==> src/rtl/vga_pkg.sv <==
// Shared types and default 640x480@60 timing for the VGA raster path.
package vga_pkg;

  localparam int CNT_W     = 12;
  localparam int COLOR_W   = 8;
  localparam int MAX_TOTAL = (1 << CNT_W) - 1;

  localparam int DEF_H_ACTIVE = 640;
  localparam int DEF_H_FP     = 16;
  localparam int DEF_H_SYNC   = 96;
  localparam int DEF_H_BP     = 48;
  localparam int DEF_V_ACTIVE = 480;
  localparam int DEF_V_FP     = 10;
  localparam int DEF_V_SYNC   = 2;
  localparam int DEF_V_BP     = 33;

  typedef struct packed {
    logic [COLOR_W-1:0] r;
    logic [COLOR_W-1:0] g;
    logic [COLOR_W-1:0] b;
  } rgb_t;

  // The DAC must see black outside the visible window.
  function automatic rgb_t blank_rgb(input rgb_t c, input logic blank);
    return blank ? '0 : c;
  endfunction

endpackage

==> src/rtl/vga_timing_gen_if.sv <==
// Blanking/request interface between the timing master and the framebuffer source.
interface vga_timing_gen_if;
  import vga_pkg::*;

  logic               fb_hblank;
  logic               fb_vblank;
  logic               next_n;
  logic               frame_start;
  logic [CNT_W-1:0]   pix_x;
  logic [CNT_W-1:0]   pix_y;
  logic [COLOR_W-1:0] red;
  logic [COLOR_W-1:0] green;
  logic [COLOR_W-1:0] blue;

  modport master (
    output fb_hblank, fb_vblank, next_n, frame_start, pix_x, pix_y,
    input  red, green, blue
  );

  modport slave (
    input  fb_hblank, fb_vblank, next_n, frame_start, pix_x, pix_y,
    output red, green, blue
  );

endinterface

==> src/rtl/vga_axis_counter.sv <==
// One raster axis: free-running position counter with active/sync window decode.
module vga_axis_counter
  import vga_pkg::*;
#(
  parameter int ACTIVE = DEF_H_ACTIVE,
  parameter int FP     = DEF_H_FP,
  parameter int SYNC   = DEF_H_SYNC,
  parameter int BP     = DEF_H_BP
) (
  input  logic             clk,
  input  logic             reset,
  input  logic             en,
  output logic [CNT_W-1:0] cnt,
  output logic             wrap,
  output logic             active,
  output logic             sync
);

  localparam int TOTAL = ACTIVE + FP + SYNC + BP;

  localparam logic [CNT_W-1:0] C_LAST       = CNT_W'(TOTAL - 1);
  localparam logic [CNT_W-1:0] C_ACTIVE     = CNT_W'(ACTIVE);
  localparam logic [CNT_W-1:0] C_SYNC_START = CNT_W'(ACTIVE + FP);
  localparam logic [CNT_W-1:0] C_SYNC_END   = CNT_W'(ACTIVE + FP + SYNC);

  if (TOTAL > MAX_TOTAL) begin : g_total_check
    $error("vga_axis_counter: total %0d does not fit in %0d bits", TOTAL, CNT_W);
  end

  logic [CNT_W-1:0] r_cnt;

  always_ff @(posedge clk) begin
    // NOTE: state registers use non-blocking assignments so every flop samples pre-edge values.
    if (reset) begin
      r_cnt <= '0;
    end else if (en) begin
      r_cnt <= (r_cnt == C_LAST) ? '0 : r_cnt + CNT_W'(1);
    end
  end

  assign cnt    = r_cnt;
  assign wrap   = en && (r_cnt == C_LAST);
  assign active = (r_cnt < C_ACTIVE);
  assign sync   = (r_cnt >= C_SYNC_START) && (r_cnt < C_SYNC_END);

endmodule

==> src/rtl/vga_timing_gen.sv <==
// VGA raster timing master: counters, registered blanking/request decode, and
// sync/colour realignment for the DAC pins.
module vga_timing_gen
  import vga_pkg::*;
#(
  parameter int H_ACTIVE = DEF_H_ACTIVE,
  parameter int H_FP     = DEF_H_FP,
  parameter int H_SYNC   = DEF_H_SYNC,
  parameter int H_BP     = DEF_H_BP,
  parameter int V_ACTIVE = DEF_V_ACTIVE,
  parameter int V_FP     = DEF_V_FP,
  parameter int V_SYNC   = DEF_V_SYNC,
  parameter int V_BP     = DEF_V_BP,
  parameter bit HS_POL   = 1'b0,
  parameter bit VS_POL   = 1'b0
) (
  input  logic                vga_clk,
  input  logic                reset,
  vga_timing_gen_if.master    fb,
  output logic                vga_hs,
  output logic                vga_vs,
  output logic [COLOR_W-1:0]  vga_r,
  output logic [COLOR_W-1:0]  vga_g,
  output logic [COLOR_W-1:0]  vga_b
);

  logic [CNT_W-1:0] w_h_cnt;
  logic [CNT_W-1:0] w_v_cnt;
  logic             w_h_wrap;
  logic             w_v_wrap;
  logic             w_h_active;
  logic             w_v_active;
  logic             w_h_sync;
  logic             w_v_sync;

  vga_axis_counter #(
    .ACTIVE (H_ACTIVE),
    .FP     (H_FP),
    .SYNC   (H_SYNC),
    .BP     (H_BP)
  ) u_h_axis (
    .clk    (vga_clk),
    .reset  (reset),
    .en     (1'b1),
    .cnt    (w_h_cnt),
    .wrap   (w_h_wrap),
    .active (w_h_active),
    .sync   (w_h_sync)
  );

  vga_axis_counter #(
    .ACTIVE (V_ACTIVE),
    .FP     (V_FP),
    .SYNC   (V_SYNC),
    .BP     (V_BP)
  ) u_v_axis (
    .clk    (vga_clk),
    .reset  (reset),
    .en     (w_h_wrap),
    .cnt    (w_v_cnt),
    .wrap   (w_v_wrap),
    .active (w_v_active),
    .sync   (w_v_sync)
  );

  // High while the counters sit at (0,0): after reset or after a full-frame wrap.
  logic r_at_origin;

  always_ff @(posedge vga_clk) begin
    if (reset) begin
      r_at_origin <= 1'b1;
    end else begin
      r_at_origin <= w_h_wrap & w_v_wrap;
    end
  end

  // Stage 1: registered decode of the counter state.
  logic             r_fb_hblank;
  logic             r_fb_vblank;
  logic             r_next_n;
  logic             r_frame_start;
  logic [CNT_W-1:0] r_pix_x;
  logic [CNT_W-1:0] r_pix_y;
  logic             r_hsync_raw;
  logic             r_vsync_raw;

  always_ff @(posedge vga_clk) begin
    if (reset) begin
      r_fb_hblank   <= 1'b1;
      r_fb_vblank   <= 1'b1;
      r_next_n      <= 1'b1;
      r_frame_start <= 1'b0;
      r_pix_x       <= '0;
      r_pix_y       <= '0;
      r_hsync_raw   <= 1'b0;
      r_vsync_raw   <= 1'b0;
    end else begin
      r_fb_hblank   <= ~w_h_active;
      r_fb_vblank   <= ~w_v_active;
      r_next_n      <= ~(w_h_active & w_v_active);
      r_frame_start <= r_at_origin;
      r_pix_x       <= w_h_cnt;
      r_pix_y       <= w_v_cnt;
      r_hsync_raw   <= w_h_sync;
      r_vsync_raw   <= w_v_sync;
    end
  end

  assign fb.fb_hblank   = r_fb_hblank;
  assign fb.fb_vblank   = r_fb_vblank;
  assign fb.next_n      = r_next_n;
  assign fb.frame_start = r_frame_start;
  assign fb.pix_x       = r_pix_x;
  assign fb.pix_y       = r_pix_y;

  logic w_hs_level;
  logic w_vs_level;

  always_comb begin
    // NOTE: defaults first so every path assigns both outputs and no latch is inferred.
    w_hs_level = ~HS_POL;
    w_vs_level = ~VS_POL;
    if (r_hsync_raw) w_hs_level = HS_POL;
    if (r_vsync_raw) w_vs_level = VS_POL;
  end

  // Stage 2: the source registers colour one clock after the request, so the
  // request and syncs are delayed by one to line up with it.
  logic r_next_n_d;
  logic r_vga_hs;
  logic r_vga_vs;

  always_ff @(posedge vga_clk) begin
    if (reset) begin
      r_next_n_d <= 1'b1;
      r_vga_hs   <= ~HS_POL;
      r_vga_vs   <= ~VS_POL;
    end else begin
      r_next_n_d <= r_next_n;
      r_vga_hs   <= w_hs_level;
      r_vga_vs   <= w_vs_level;
    end
  end

  rgb_t w_fb_rgb;
  rgb_t w_dac_rgb;

  assign w_fb_rgb  = '{r: fb.red, g: fb.green, b: fb.blue};
  assign w_dac_rgb = blank_rgb(w_fb_rgb, r_next_n_d);

  assign vga_hs = r_vga_hs;
  assign vga_vs = r_vga_vs;
  assign vga_r  = w_dac_rgb.r;
  assign vga_g  = w_dac_rgb.g;
  assign vga_b  = w_dac_rgb.b;

endmodule
==> src/flat_wrapper.sv <==
// flat-port wrapper written by rule: the top's interface ports become plain ports
module vga_timing_gen_flat import vga_pkg::*;
#(
  parameter int H_ACTIVE = DEF_H_ACTIVE,
  parameter int H_FP     = DEF_H_FP,
  parameter int H_SYNC   = DEF_H_SYNC,
  parameter int H_BP     = DEF_H_BP,
  parameter int V_ACTIVE = DEF_V_ACTIVE,
  parameter int V_FP     = DEF_V_FP,
  parameter int V_SYNC   = DEF_V_SYNC,
  parameter int V_BP     = DEF_V_BP,
  parameter bit HS_POL   = 1'b0,
  parameter bit VS_POL   = 1'b0
)
  (vga_clk, reset, vga_hs, vga_vs, vga_r, vga_g, vga_b, fb_fb_hblank, fb_fb_vblank, fb_next_n, fb_frame_start, fb_pix_x, fb_pix_y, fb_red, fb_green, fb_blue);
  vga_timing_gen_if fb_i ();
  input  logic vga_clk;
  input  logic reset;
  output logic vga_hs;
  output logic vga_vs;
  output logic [COLOR_W-1:0] vga_r;
  output logic [COLOR_W-1:0] vga_g;
  output logic [COLOR_W-1:0] vga_b;
  output wire logic [$bits(fb_i.fb_hblank)-1:0] fb_fb_hblank;
  output wire logic [$bits(fb_i.fb_vblank)-1:0] fb_fb_vblank;
  output wire logic [$bits(fb_i.next_n)-1:0] fb_next_n;
  output wire logic [$bits(fb_i.frame_start)-1:0] fb_frame_start;
  output wire logic [$bits(fb_i.pix_x)-1:0] fb_pix_x;
  output wire logic [$bits(fb_i.pix_y)-1:0] fb_pix_y;
  input wire logic [$bits(fb_i.red)-1:0] fb_red;
  input wire logic [$bits(fb_i.green)-1:0] fb_green;
  input wire logic [$bits(fb_i.blue)-1:0] fb_blue;
  assign fb_fb_hblank = fb_i.fb_hblank;
  assign fb_fb_vblank = fb_i.fb_vblank;
  assign fb_next_n = fb_i.next_n;
  assign fb_frame_start = fb_i.frame_start;
  assign fb_pix_x = fb_i.pix_x;
  assign fb_pix_y = fb_i.pix_y;
  assign fb_i.red = fb_red;
  assign fb_i.green = fb_green;
  assign fb_i.blue = fb_blue;
  vga_timing_gen #(.H_ACTIVE(H_ACTIVE), .H_FP(H_FP), .H_SYNC(H_SYNC), .H_BP(H_BP), .V_ACTIVE(V_ACTIVE), .V_FP(V_FP), .V_SYNC(V_SYNC), .V_BP(V_BP), .HS_POL(HS_POL), .VS_POL(VS_POL)) u_core (.vga_clk(vga_clk), .reset(reset), .fb(fb_i), .vga_hs(vga_hs), .vga_vs(vga_vs), .vga_r(vga_r), .vga_g(vga_g), .vga_b(vga_b));
endmodule
==> config.mk <==
export PLATFORM = asap7
export DESIGN_NAME = vga_timing_gen_flat
export DESIGN_NICKNAME = d
export VERILOG_FILES = /design/src/rtl/vga_pkg.sv /design/src/rtl/vga_timing_gen_if.sv /design/src/rtl/vga_axis_counter.sv /design/src/rtl/vga_timing_gen.sv /design/src/flat_wrapper.sv
export SDC_FILE = /design/constraint.sdc
export NUM_CORES = 1
export LEC_CHECK = 0
export ABC_AREA = 1
export BUFFER_PORTS_ARGS = -buffer_cell BUFx2_ASAP7_75t_R
export CELL_PAD_IN_SITES_DETAIL_PLACEMENT = 0
export CELL_PAD_IN_SITES_GLOBAL_PLACEMENT = 1
export CORE_UTILIZATION = 41
export CORNER = BC
export DETAILED_ROUTE_END_ITERATION = 8
export GPL_ROUTABILITY_DRIVEN = 1
export PLACE_DENSITY_LB_ADDON = 0.1
export RECOVER_POWER = 50
export SLEW_MARGIN = 15
export SYNTH_ARGS = -nofsm -noshare
export SYNTH_HDL_FRONTEND = slang
export SYNTH_HIERARCHICAL = 1
export SYNTH_MINIMUM_KEEP_SIZE = 0
export SYNTH_SLANG_ARGS = --single-unit
export TNS_END_PERCENT = 5
==> constraint.sdc <==
# times in ps, capacitances in fF
create_clock -name vga_clk -period 320 [get_ports vga_clk]
set_clock_uncertainty 15 [all_clocks]
set_input_delay 64 -clock vga_clk [delete_from_list [all_inputs] [get_ports vga_clk]]
set_output_delay 64 -clock vga_clk [all_outputs]
set_load 2 [all_outputs]
==> impl_metrics.env, run 1 <==
export IMPL_grt_overflow_total=0
export IMPL_grt_pass1_wl_um=1080
export IMPL_yosys_area_top_type="DFFHQNx1"
export IMPL_n_antenna_cell=0
export IMPL_first_pass_iters=3
export IMPL_crit_fanout=8
export IMPL_setup_viol=0
export IMPL_timing_final_crit_share_pct=87.1
export IMPL_path_buf_inv=1
export IMPL_ir_worst_vdd_mv=3.43
export IMPL_fin_hold_ws_ps=18.4
export IMPL_ctsHoldBuffers=0
export IMPL_timing_final_hold_violations=0
export IMPL_die_area_um2=140
export IMPL_synthAdderAreaFrac_pct=0
export IMPL_cts_setup_buffers=0
export IMPL_fillers=499
export IMPL_arrival_ps=300
export IMPL_hp_start="u_core/r_at_origin"
export IMPL_tightest_slew_ps=158
export IMPL_synth_comb_area_leader="simple AND/OR/NAND/NOR gates"
export IMPL_hpwl_um=514
export IMPL_cts_buffers=9
export IMPL_dpl_worst_slack_ps=52.4
export IMPL_cp_depth=9
export IMPL_period_needed_ps=279
export IMPL_cts_htree_levels=3
export IMPL_hold_depth=1
export IMPL_track_usage_pct=6.15
export IMPL_crit_start="u_core/u_h_axis/cnt[0]"
export IMPL_setup_slack_ps=41.4
export IMPL_ys_ff_latch=58
export IMPL_r2r_start="u_core/u_h_axis/cnt[0]"
export IMPL_synth_compound_area_share_pct=7.45
export IMPL_cp_data_required_time_ps=342
export IMPL_path_delay_family="simple AND/OR/NAND/NOR gates"
export IMPL_maxCapViolCount=0
export IMPL_setup_tns_ps=0
export IMPL_numPortBuffers=79
export IMPL_grt_max_degree=31
export IMPL_core_area_um2=95.0
export IMPL_ys_warn_count=35
export IMPL_synth_simple_area_share_pct=37.9
export IMPL_insertion_delay_ps=46
export IMPL_yosysUniqueCellTypes=33
export IMPL_slowest_delay_ps=48
export IMPL_ant_nets=0
export IMPL_multiInputGateArea_um2=18.2
export IMPL_p_leak_nw=30.5
export IMPL_root_buffer="BUFx2"
export IMPL_std_cell_rows=36
export IMPL_drtIter0Drc=31
export IMPL_gp_congestion=0.528
export IMPL_slowest_stage="DFFHQNx1"
export IMPL_synth_seq_area_share_pct=42.8
export IMPL_finalNetCount=416
export IMPL_drv_slew=0
export IMPL_initial_utilization_pct=41.6
export IMPL_max_freq_mhz=3590
export IMPL_cpMostUsedCell="NOR2x1"
export IMPL_synth_top_cell_area_share_pct=42.8
export IMPL_outcome="finished clean"
export IMPL_final_core_util_pct=50.9
export IMPL_cts_clk_slew_worst_paths_ps=23
export IMPL_drive_above_1_share_pct=49.1
export IMPL_clockBufferDepth=2
export IMPL_powerDensity_nw_per_um2=11900
export IMPL_cp_end_kind="flip-flop"
export IMPL_synth_area_leaders="DFFHQNx1, AND2x2, INVx1"
export IMPL_max_slew_margin_pct=50.7
export IMPL_routed_via_density=5.15
export IMPL_grt_pass1_vias=2313
export IMPL_clkSinkCount=58
export IMPL_synth_ff_type="DFFHQNx1"
export IMPL_syn2layout_area_growth_pct=22.3
export IMPL_synthArstFlopShare_pct=0
export IMPL_detail_route_wl_per_cell_um=1.43
export IMPL_die_h_um=11.8
export IMPL_path_cells="NOR2x1, NAND3x1, INVx3, NAND2x2, NOR2x1, NAND3x2, NOR3x1, AND2x2, NOR2x2"
export IMPL_regArea_um2=16.9
export IMPL_fp_dieW_um=11.8
export IMPL_hold_class="flip-flop to flip-flop"
export IMPL_reg2reg_depth=9
export IMPL_ios=80
export IMPL_timing_worst_setup_path_type="flip-flop to flip-flop"
export IMPL_synth_xor_area_share_pct=1.25
export IMPL_postRouteWirelength_um=666
export IMPL_rsz0062_at_grt="false"
export IMPL_tritoncts="built"
export IMPL_ctsResizeCount=0
export IMPL_syn_cell_area_um2=39.5
export IMPL_startpoint_type="flip-flop"
export IMPL_syn_instance_count=306
export IMPL_drc=0
export IMPL_vias=2406
export IMPL_synth_area_per_cell_um2=0.129
-- cell families (layout without fill, tap and decap cells) --
group,count (synthesis),after routing
and+or+nand+nor,143,143
buffers and inverters,75,162
DFF,58,58
AOI/OAI and AO/OA,26,26
xor gates and xnor gates,3,3
other,1,3
-- worst paths after layout --
kind	endpoint	slack, ps
worst max-delay path	u_core/u_v_axis/cnt[11]	41
worst min-delay path	u_core/fb.frame_start	18
worst max register to register	u_core/u_v_axis/cnt[11]	41
worst min register to register	u_core/fb.frame_start	18
-- cell usage after synthesis (2+ instances only) --
master,n
NOR3x1,5
INVx1,54
NOR2x1,19
INVx3,3
AND3x1,9
OAI21x1,11
AND2x2,57
AOI21x1,5
NAND3x2,3
OA21x2,4
NAND2x1,19
NAND3x1,5
BUFx6f,5
AND4x1,3
BUFx2,2
INVx2,9
XOR2x2,2
AND2x4,2
AND3x2,2
OA211x2,2
DFFHQNx1,58
OR2x4,2
NAND2x2,4
NOR2x2,10
AO21x1,3
-- cell type report --
class	count	area share [%]
sequential	58	35.0
multi-input combinational	172	37.6
clock buffer	15	4.19
tap	72	4.35
clock inverter	1	0.151
timing repair buffer	79	11.9
tie	3	0.272
inverter	67	6.55
-- registers in the layout, summed over array words and instances, names as in the netlist, 12 cells and up --
signal               cells
u_core/u_v_axis/cnt     12
u_core/fb.pix_y         12
u_core/fb.pix_x         12
u_core/u_h_axis/cnt     12
-- power by group --
part / switching [W] / total (W) / leakage (nW) / internal (W)
combinational: 0.0000173 / 0.0000354 / 19.4 / 0.0000181
sequential: 0.00000298 / 0.000276 / 9.39 / 0.000273
clock: 0.000106 / 0.000264 / 1.76 / 0.000158
total: 0.000126 / 0.000575 / 30.5 / 0.000449
-- metal layers --
layer	GRT usage, %	routed length [um]	vias to the layer above
M7	0	0	-
M6	0	0	0
M5	3.13	22	0
M4	2.79	80	26
M3	10.2	260	118
M2	14.6	302	1193
M1	-	-	1069
-- placed cells by master, fill, tap and decap left out, drive strengths merged, types with 5 or more instances in the layout --
| cell type | count |
|---|---|
| BUF | 94 |
| INV | 68 |
| AND2 | 59 |
| DFFHQN | 58 |
| NOR2 | 29 |
| NAND2 | 23 |
| OAI21 | 11 |
| AND3 | 11 |
| NAND3 | 8 |
| AOI21 | 5 |
| NOR3 | 5 |
-- per-stage QoR --
stage | total power, W | instance area, um^2 | cells
4_1_cts | 0.000579 | 48.6 | 467
5_1_grt | 0.000590 | 48.3 | 467
6_report | 0.000575 | 48.3 | 467
2_1_floorplan | 0.000309 | 39.6 | 308
3_5_place_dp | 0.000323 | 46.5 | 451
3_3_place_gp | 0.000323 | 46.5 | 451
Note: power is estimated with default switching activity, not from simulation.
==> inputs of run 2 (changes only) <==
ABC_AREA = 0   (was 1)
CTS_CLUSTER_DIAMETER = 50   (was unset)
==> run 2 against run 1 <==
Core utilization is 2.0 points higher. Non-clock buffer count is 1 higher. Area after synthesis is 7.9% lower. Critical path depth is 2 lower. Clock power is 5% lower. Sequential share of layout area is 2.3 points higher. First-iteration DRC count is 45% higher. Via count is 4.0% lower. Routed wire length is 7.2% lower. Clock-buffer cell count is 4 lower. Critical path type unchanged.
==> impl_metrics.env, run 2 <==
export IMPL_outcome="finished clean"
export IMPL_regArea_um2=16.9
export IMPL_reg2reg_depth=7
export IMPL_clkSinkCount=58
export IMPL_tritoncts="built"
export IMPL_clockBufferDepth=2
export IMPL_hold_class="flip-flop to flip-flop"
export IMPL_drive_above_1_share_pct=46.8
export IMPL_ys_warn_count=35
export IMPL_ir_worst_vdd_mv=5.06
export IMPL_hpwl_um=473
export IMPL_cts_htree_levels=3
export IMPL_crit_fanout=14
export IMPL_postRouteWirelength_um=618
export IMPL_synth_area_leaders="DFFHQNx1, AND2x2, INVx1"
export IMPL_routed_via_density=5.25
export IMPL_timing_final_crit_share_pct=85.3
export IMPL_insertion_delay_ps=46
export IMPL_drv_slew=0
export IMPL_syn_cell_area_um2=36.4
export IMPL_gp_congestion=0.546
export IMPL_r2r_setup_slack_ps=47
export IMPL_layout_common_cells="BUFx2, INVx1, DFFHQNx1, AND2x2, AND3x1"
export IMPL_r2r_start="u_core/u_h_axis/cnt[0]"
export IMPL_drc=0
export IMPL_fillers=474
export IMPL_arrival_ps=294
export IMPL_hp_start="u_core/r_at_origin"
export IMPL_synth_top_cell_area_share_pct=46.5
export IMPL_first_pass_iters=3
export IMPL_rsz0062_at_grt="false"
export IMPL_vias=2310
export IMPL_layout_commonest_cell="BUFx2"
export IMPL_yosysMostFrequentCell="INVx1"
export IMPL_cts_clk_slew_worst_paths_ps=25
export IMPL_initial_utilization_pct=42.4
export IMPL_ios=80
export IMPL_max_freq_mhz=3660
export IMPL_grt_pass1_wl_um=1000
export IMPL_cp_data_required_time_ps=341
export IMPL_syn2layout_area_growth_pct=24.6
export IMPL_numPortBuffers=79
export IMPL_maxCapViolCount=0
export IMPL_n_antenna_cell=0
export IMPL_synth_area_per_cell_um2=0.129
export IMPL_drtIter0Drc=45
export IMPL_std_cell_rows=34
export IMPL_timing_rr_end="u_core/u_v_axis/cnt[10]"
export IMPL_synth_seq_area_share_pct=46.5
export IMPL_powerDensity_nw_per_um2=12400
export IMPL_min_to="u_core/fb.frame_start"
export IMPL_track_usage_pct=5.97
export IMPL_setup_viol=0
export IMPL_cts_setup_buffers=0
export IMPL_detail_route_wl_per_cell_um=1.40
export IMPL_cp_end_kind="flip-flop"
export IMPL_tightest_slew_ps=177
export IMPL_root_buffer="BUFx2"
export IMPL_max_slew_margin_pct=44.8
export IMPL_timing_worst_setup_path_type="flip-flop to flip-flop"
export IMPL_startpoint_type="flip-flop"
export IMPL_timing_final_hold_violations=0
export IMPL_grt_overflow_total=0
export IMPL_die_area_um2=130
export IMPL_syn_instance_count=283
export IMPL_ant_nets=0
export IMPL_synth_ff_type="DFFHQNx1"
export IMPL_hold_depth=1
export IMPL_power_w=0.000563
export IMPL_yosysUniqueCellTypes=31
export IMPL_multiInputGateArea_um2=15.6
export IMPL_grt_max_degree=31
export IMPL_die_h_um=11.4
export IMPL_finalNetCount=393
export IMPL_cts_buffers=9
export IMPL_setup_tns_ps=0
export IMPL_synthArstFlopShare_pct=0
export IMPL_ys_ff_latch=58
export IMPL_synth_common_cells="INVx1, DFFHQNx1, AND2x2"
export IMPL_period_needed_ps=273
export IMPL_p_leak_nw=29.2
export IMPL_ctsResizeCount=0
export IMPL_grt_pass1_vias=2101
export IMPL_ctsHoldBuffers=0
export IMPL_yosys_area_top_type="DFFHQNx1"
export IMPL_core_area_um2=85.8
export IMPL_final_core_util_pct=52.8
export IMPL_fp_dieW_um=11.4
run 2: changes by cell type in the layout (fill, tap and decap cells not counted), sizes merged, moves of 5 or more:
cell / before / now
AND2: 59 / 54
NAND2: 23 / 9
OR3: 0 / 13
NOR3: 5 / 0
NAND3: 8 / 1
NOR2: 29 / 9
run 2: per-layer routing:
layer | up-vias | wire (um) | GRT usage (%)
M1 | 1041 | - | -
M2 | 1124 | 302 | 15.3
M3 | 119 | 233 | 9.25
M4 | 26 | 62 | 2.71
M5 | 0 | 20 | 2.49
M6 | 0 | 0 | 0
M7 | - | 0 | 0
run 2: worst max-delay path, stage by stage, from the launching register on:
cell      delay (ps)
DFFHQNx1          50
INVx1             19
AND5x1            44
AND2x2            25
INVx1             10
OR4x2             48
OR3x4             40
AOI21x1            9
run 2: through the flow:
step	hold WS, ps	area (um^2)	instances	worst slack [ps]
2_1_floorplan	17.4	36.5	285	67.3
3_3_place_gp	18.0	43.2	424	51.4
3_5_place_dp	18.1	43.2	424	48.3
4_1_cts	18.9	45.4	440	46.6
5_1_grt	19.5	45.3	440	40.2
6_report	18.8	45.3	440	46.9
run 2: how the worst max path moves through the flow:
stage	from	to	slack [ps]	depth (start not counted)
4_1_cts	u_core/u_h_axis/cnt[0]	u_core/u_v_axis/cnt[10]	47	7
2_1_floorplan	u_core/u_h_axis/cnt[0]	u_core/u_v_axis/cnt[9]	67	8
6_report	u_core/u_h_axis/cnt[0]	u_core/u_v_axis/cnt[10]	47	7
3_3_place_gp	u_core/u_h_axis/cnt[0]	u_core/u_v_axis/cnt[10]	51	7
5_1_grt	u_core/u_h_axis/cnt[0]	u_core/u_v_axis/cnt[10]	40	7
3_5_place_dp	u_core/u_h_axis/cnt[0]	u_core/u_v_axis/cnt[10]	48	7
run 2: power breakdown:
group / total [W] / leakage (nW) / internal, W / switching, W
clock network: 0.000250 / 1.66 / 0.000132 / 0.000118
logic: 0.0000357 / 18.2 / 0.0000190 / 0.0000166
registers: 0.000277 / 9.39 / 0.000273 / 0.00000328
total: 0.000563 / 29.2 / 0.000424 / 0.000138
run 2: cell families (layout without fill, tap and decap cells):
group,after synthesis,in the layout,synth area share (%)
AO/OA/AOI/OAI,28,28,8.46
XOR/XNOR,5,5,2.20
buffers and inverters,70,157,10.5
flip-flops,58,58,46.5
other,1,3,0.120
AND/OR/NAND/NOR,121,121,32.2
run 2: layout make-up:
type                       count  share of cell area [%]
inverter                      61                    5.89
multi-input combinational    154                    34.4
timing repair buffer          80                    12.9
clock buffer                  11                    3.38
tap                           68                    4.38
sequential                    58                    37.3
tie                            3                   0.290
clock inverter                 5                    1.48
==> inputs of run 3 (changes only) <==
CORE_ASPECT_RATIO = 1.4   (was unset)
==> run 3 against run 2 <==
Clock power down 12%. Highest routed layer unchanged. Cell area down 0.29%. Register-to-register slack better by 3 ps. Critical endpoint unchanged. Critical path type unchanged.
==> impl_metrics.env, run 3 (synthesis results as in run 2) <==
export IMPL_outcome="finished clean"
export IMPL_hold_depth=1
export IMPL_fillers=458
export IMPL_arrival_ps=290
export IMPL_timing_final_crit_share_pct=84.5
export IMPL_regArea_um2=16.9
export IMPL_layout_common_cells="BUFx2, INVx1, DFFHQNx1, AND2x2, AND3x1"
export IMPL_detail_route_wl_per_cell_um=1.39
export IMPL_rsz0062_at_grt="false"
export IMPL_cpMostUsedCell="INVx1"
export IMPL_die_h_um=13.1
export IMPL_cp_data_required_time_ps=340
export IMPL_r2r_start="u_core/u_h_axis/cnt[0]"
export IMPL_drc=0
export IMPL_power_w=0.000535
export IMPL_crit_fanout=14
export IMPL_track_usage_pct=6.24
export IMPL_reg2reg_depth=7
export IMPL_n_antenna_cell=0
export IMPL_grt_max_degree=31
export IMPL_powerDensity_nw_per_um2=11800
export IMPL_grt_pass1_vias=2323
export IMPL_grt_overflow_total=0
export IMPL_ant_nets=0
export IMPL_gp_congestion=0.537
export IMPL_drive_above_1_share_pct=46.6
export IMPL_syn2layout_area_growth_pct=24.2
export IMPL_setup_tns_ps=0
export IMPL_grt_pass1_wl_um=1040
export IMPL_tightest_slew_ps=184
export IMPL_ctsResizeCount=0
export IMPL_p_leak_nw=29.0
export IMPL_std_cell_rows=40
export IMPL_clkSinkCount=58
export IMPL_post_dp_cell_area_um2=43.5
export IMPL_path_delay_family="simple AND/OR/NAND/NOR gates"
export IMPL_path_cells="INVx1, AND5x1, AND2x2, INVx1, OR4x2, OR3x4, AOI21x1"
export IMPL_cts_buffers=9
export IMPL_insertion_delay_ps=45
export IMPL_timing_worst_setup_path_type="flip-flop to flip-flop"
export IMPL_path_buf_inv=2
export IMPL_period_needed_ps=270
export IMPL_hold_class="flip-flop to flip-flop"
export IMPL_finalNetCount=393
export IMPL_core_area_um2=85.1
export IMPL_die_area_um2=131
export IMPL_drtIter0Drc=23
export IMPL_root_buffer="BUFx4"
export IMPL_final_area_um2=45.2
export IMPL_initial_utilization_pct=42.7
export IMPL_maxCapViolCount=0
export IMPL_cp_depth=7
export IMPL_hpwl_um=495
export IMPL_max_slew_margin_pct=42.5
export IMPL_vias=2346
export IMPL_slowest_stage="OR4x2"
export IMPL_hp_start="u_core/r_at_origin"
export IMPL_timing_final_hold_violations=0
export IMPL_numPortBuffers=79
export IMPL_ios=80
export IMPL_postRouteWirelength_um=628
export IMPL_max_freq_mhz=3700
export IMPL_layout_commonest_cell="BUFx2"
export IMPL_slowest_delay_ps=48
export IMPL_routed_via_density=5.20
export IMPL_layout_cells_non_filler=451
export IMPL_cp_end_kind="flip-flop"
export IMPL_crit_start="u_core/u_h_axis/cnt[0]"
export IMPL_multiInputGateArea_um2=15.6
export IMPL_tritoncts="built"
export IMPL_startpoint_type="flip-flop"
export IMPL_first_pass_iters=3
export IMPL_dp_cells=436
export IMPL_cts_setup_buffers=0
export IMPL_cts_htree_levels=3
export IMPL_ctsHoldBuffers=0
export IMPL_clockBufferDepth=2
export IMPL_fp_dieW_um=9.96
export IMPL_drv_slew=0
export IMPL_setup_viol=0
export IMPL_ir_worst_vdd_mv=2.83
export IMPL_cts_clk_slew_worst_paths_ps=14
-- run 3: worst register-to-register path: cells and delay by family (launching register included) --
kind,cells,stage delay (ps)
AND/OR/NAND/NOR,4,160
flip-flops,1,47
buffers and inverters,2,29
AO/OA/AOI/OAI,1,10
-- run 3: final cells by class --
cell class | count | area share [%]
timing repair buffer | 80 | 12.9
clock buffer | 14 | 3.65
multi-input combinational | 154 | 34.5
sequential | 58 | 37.4
tie | 3 | 0.290
clock inverter | 1 | 0.161
tap | 80 | 5.16
inverter | 61 | 5.91
-- run 3: final timing paths --
check | slack (ps) | end
hold / removal | 17 | u_core/fb.frame_start
hold reg to reg | 17 | u_core/fb.frame_start
setup reg to reg | 50 | u_core/u_v_axis/cnt[10]
setup / recovery | 50 | u_core/u_v_axis/cnt[10]
-- run 3: per-stage QoR --
step           setup slack, ps  util, %  hold WS, ps
6_report                  49.7     53.1         17.1
5_1_grt                   41.0     53.1         17.6
4_1_cts                   50.5     53.1         17.1
3_5_place_dp              49.1     51.1         18.1
3_3_place_gp              51.4     51.1         18.5
2_1_floorplan             67.3        -         17.4
-- run 3: layer usage --
metal,vias up,GRT usage [%],wire length [um]
M4,62,2.62,39
M5,0,3.92,50
M6,0,0,0
M2,1134,10.7,209
M3,110,13.2,329
M7,-,0,0
M1,1040,-,-
-- run 3: power breakdown --
part	internal, W	total (W)	leakage, nW	switching (W)
registers	0.000275	0.000279	9.39	0.00000327
clock network	0.000126	0.000221	1.36	0.0000953
logic	0.0000191	0.0000359	18.2	0.0000168
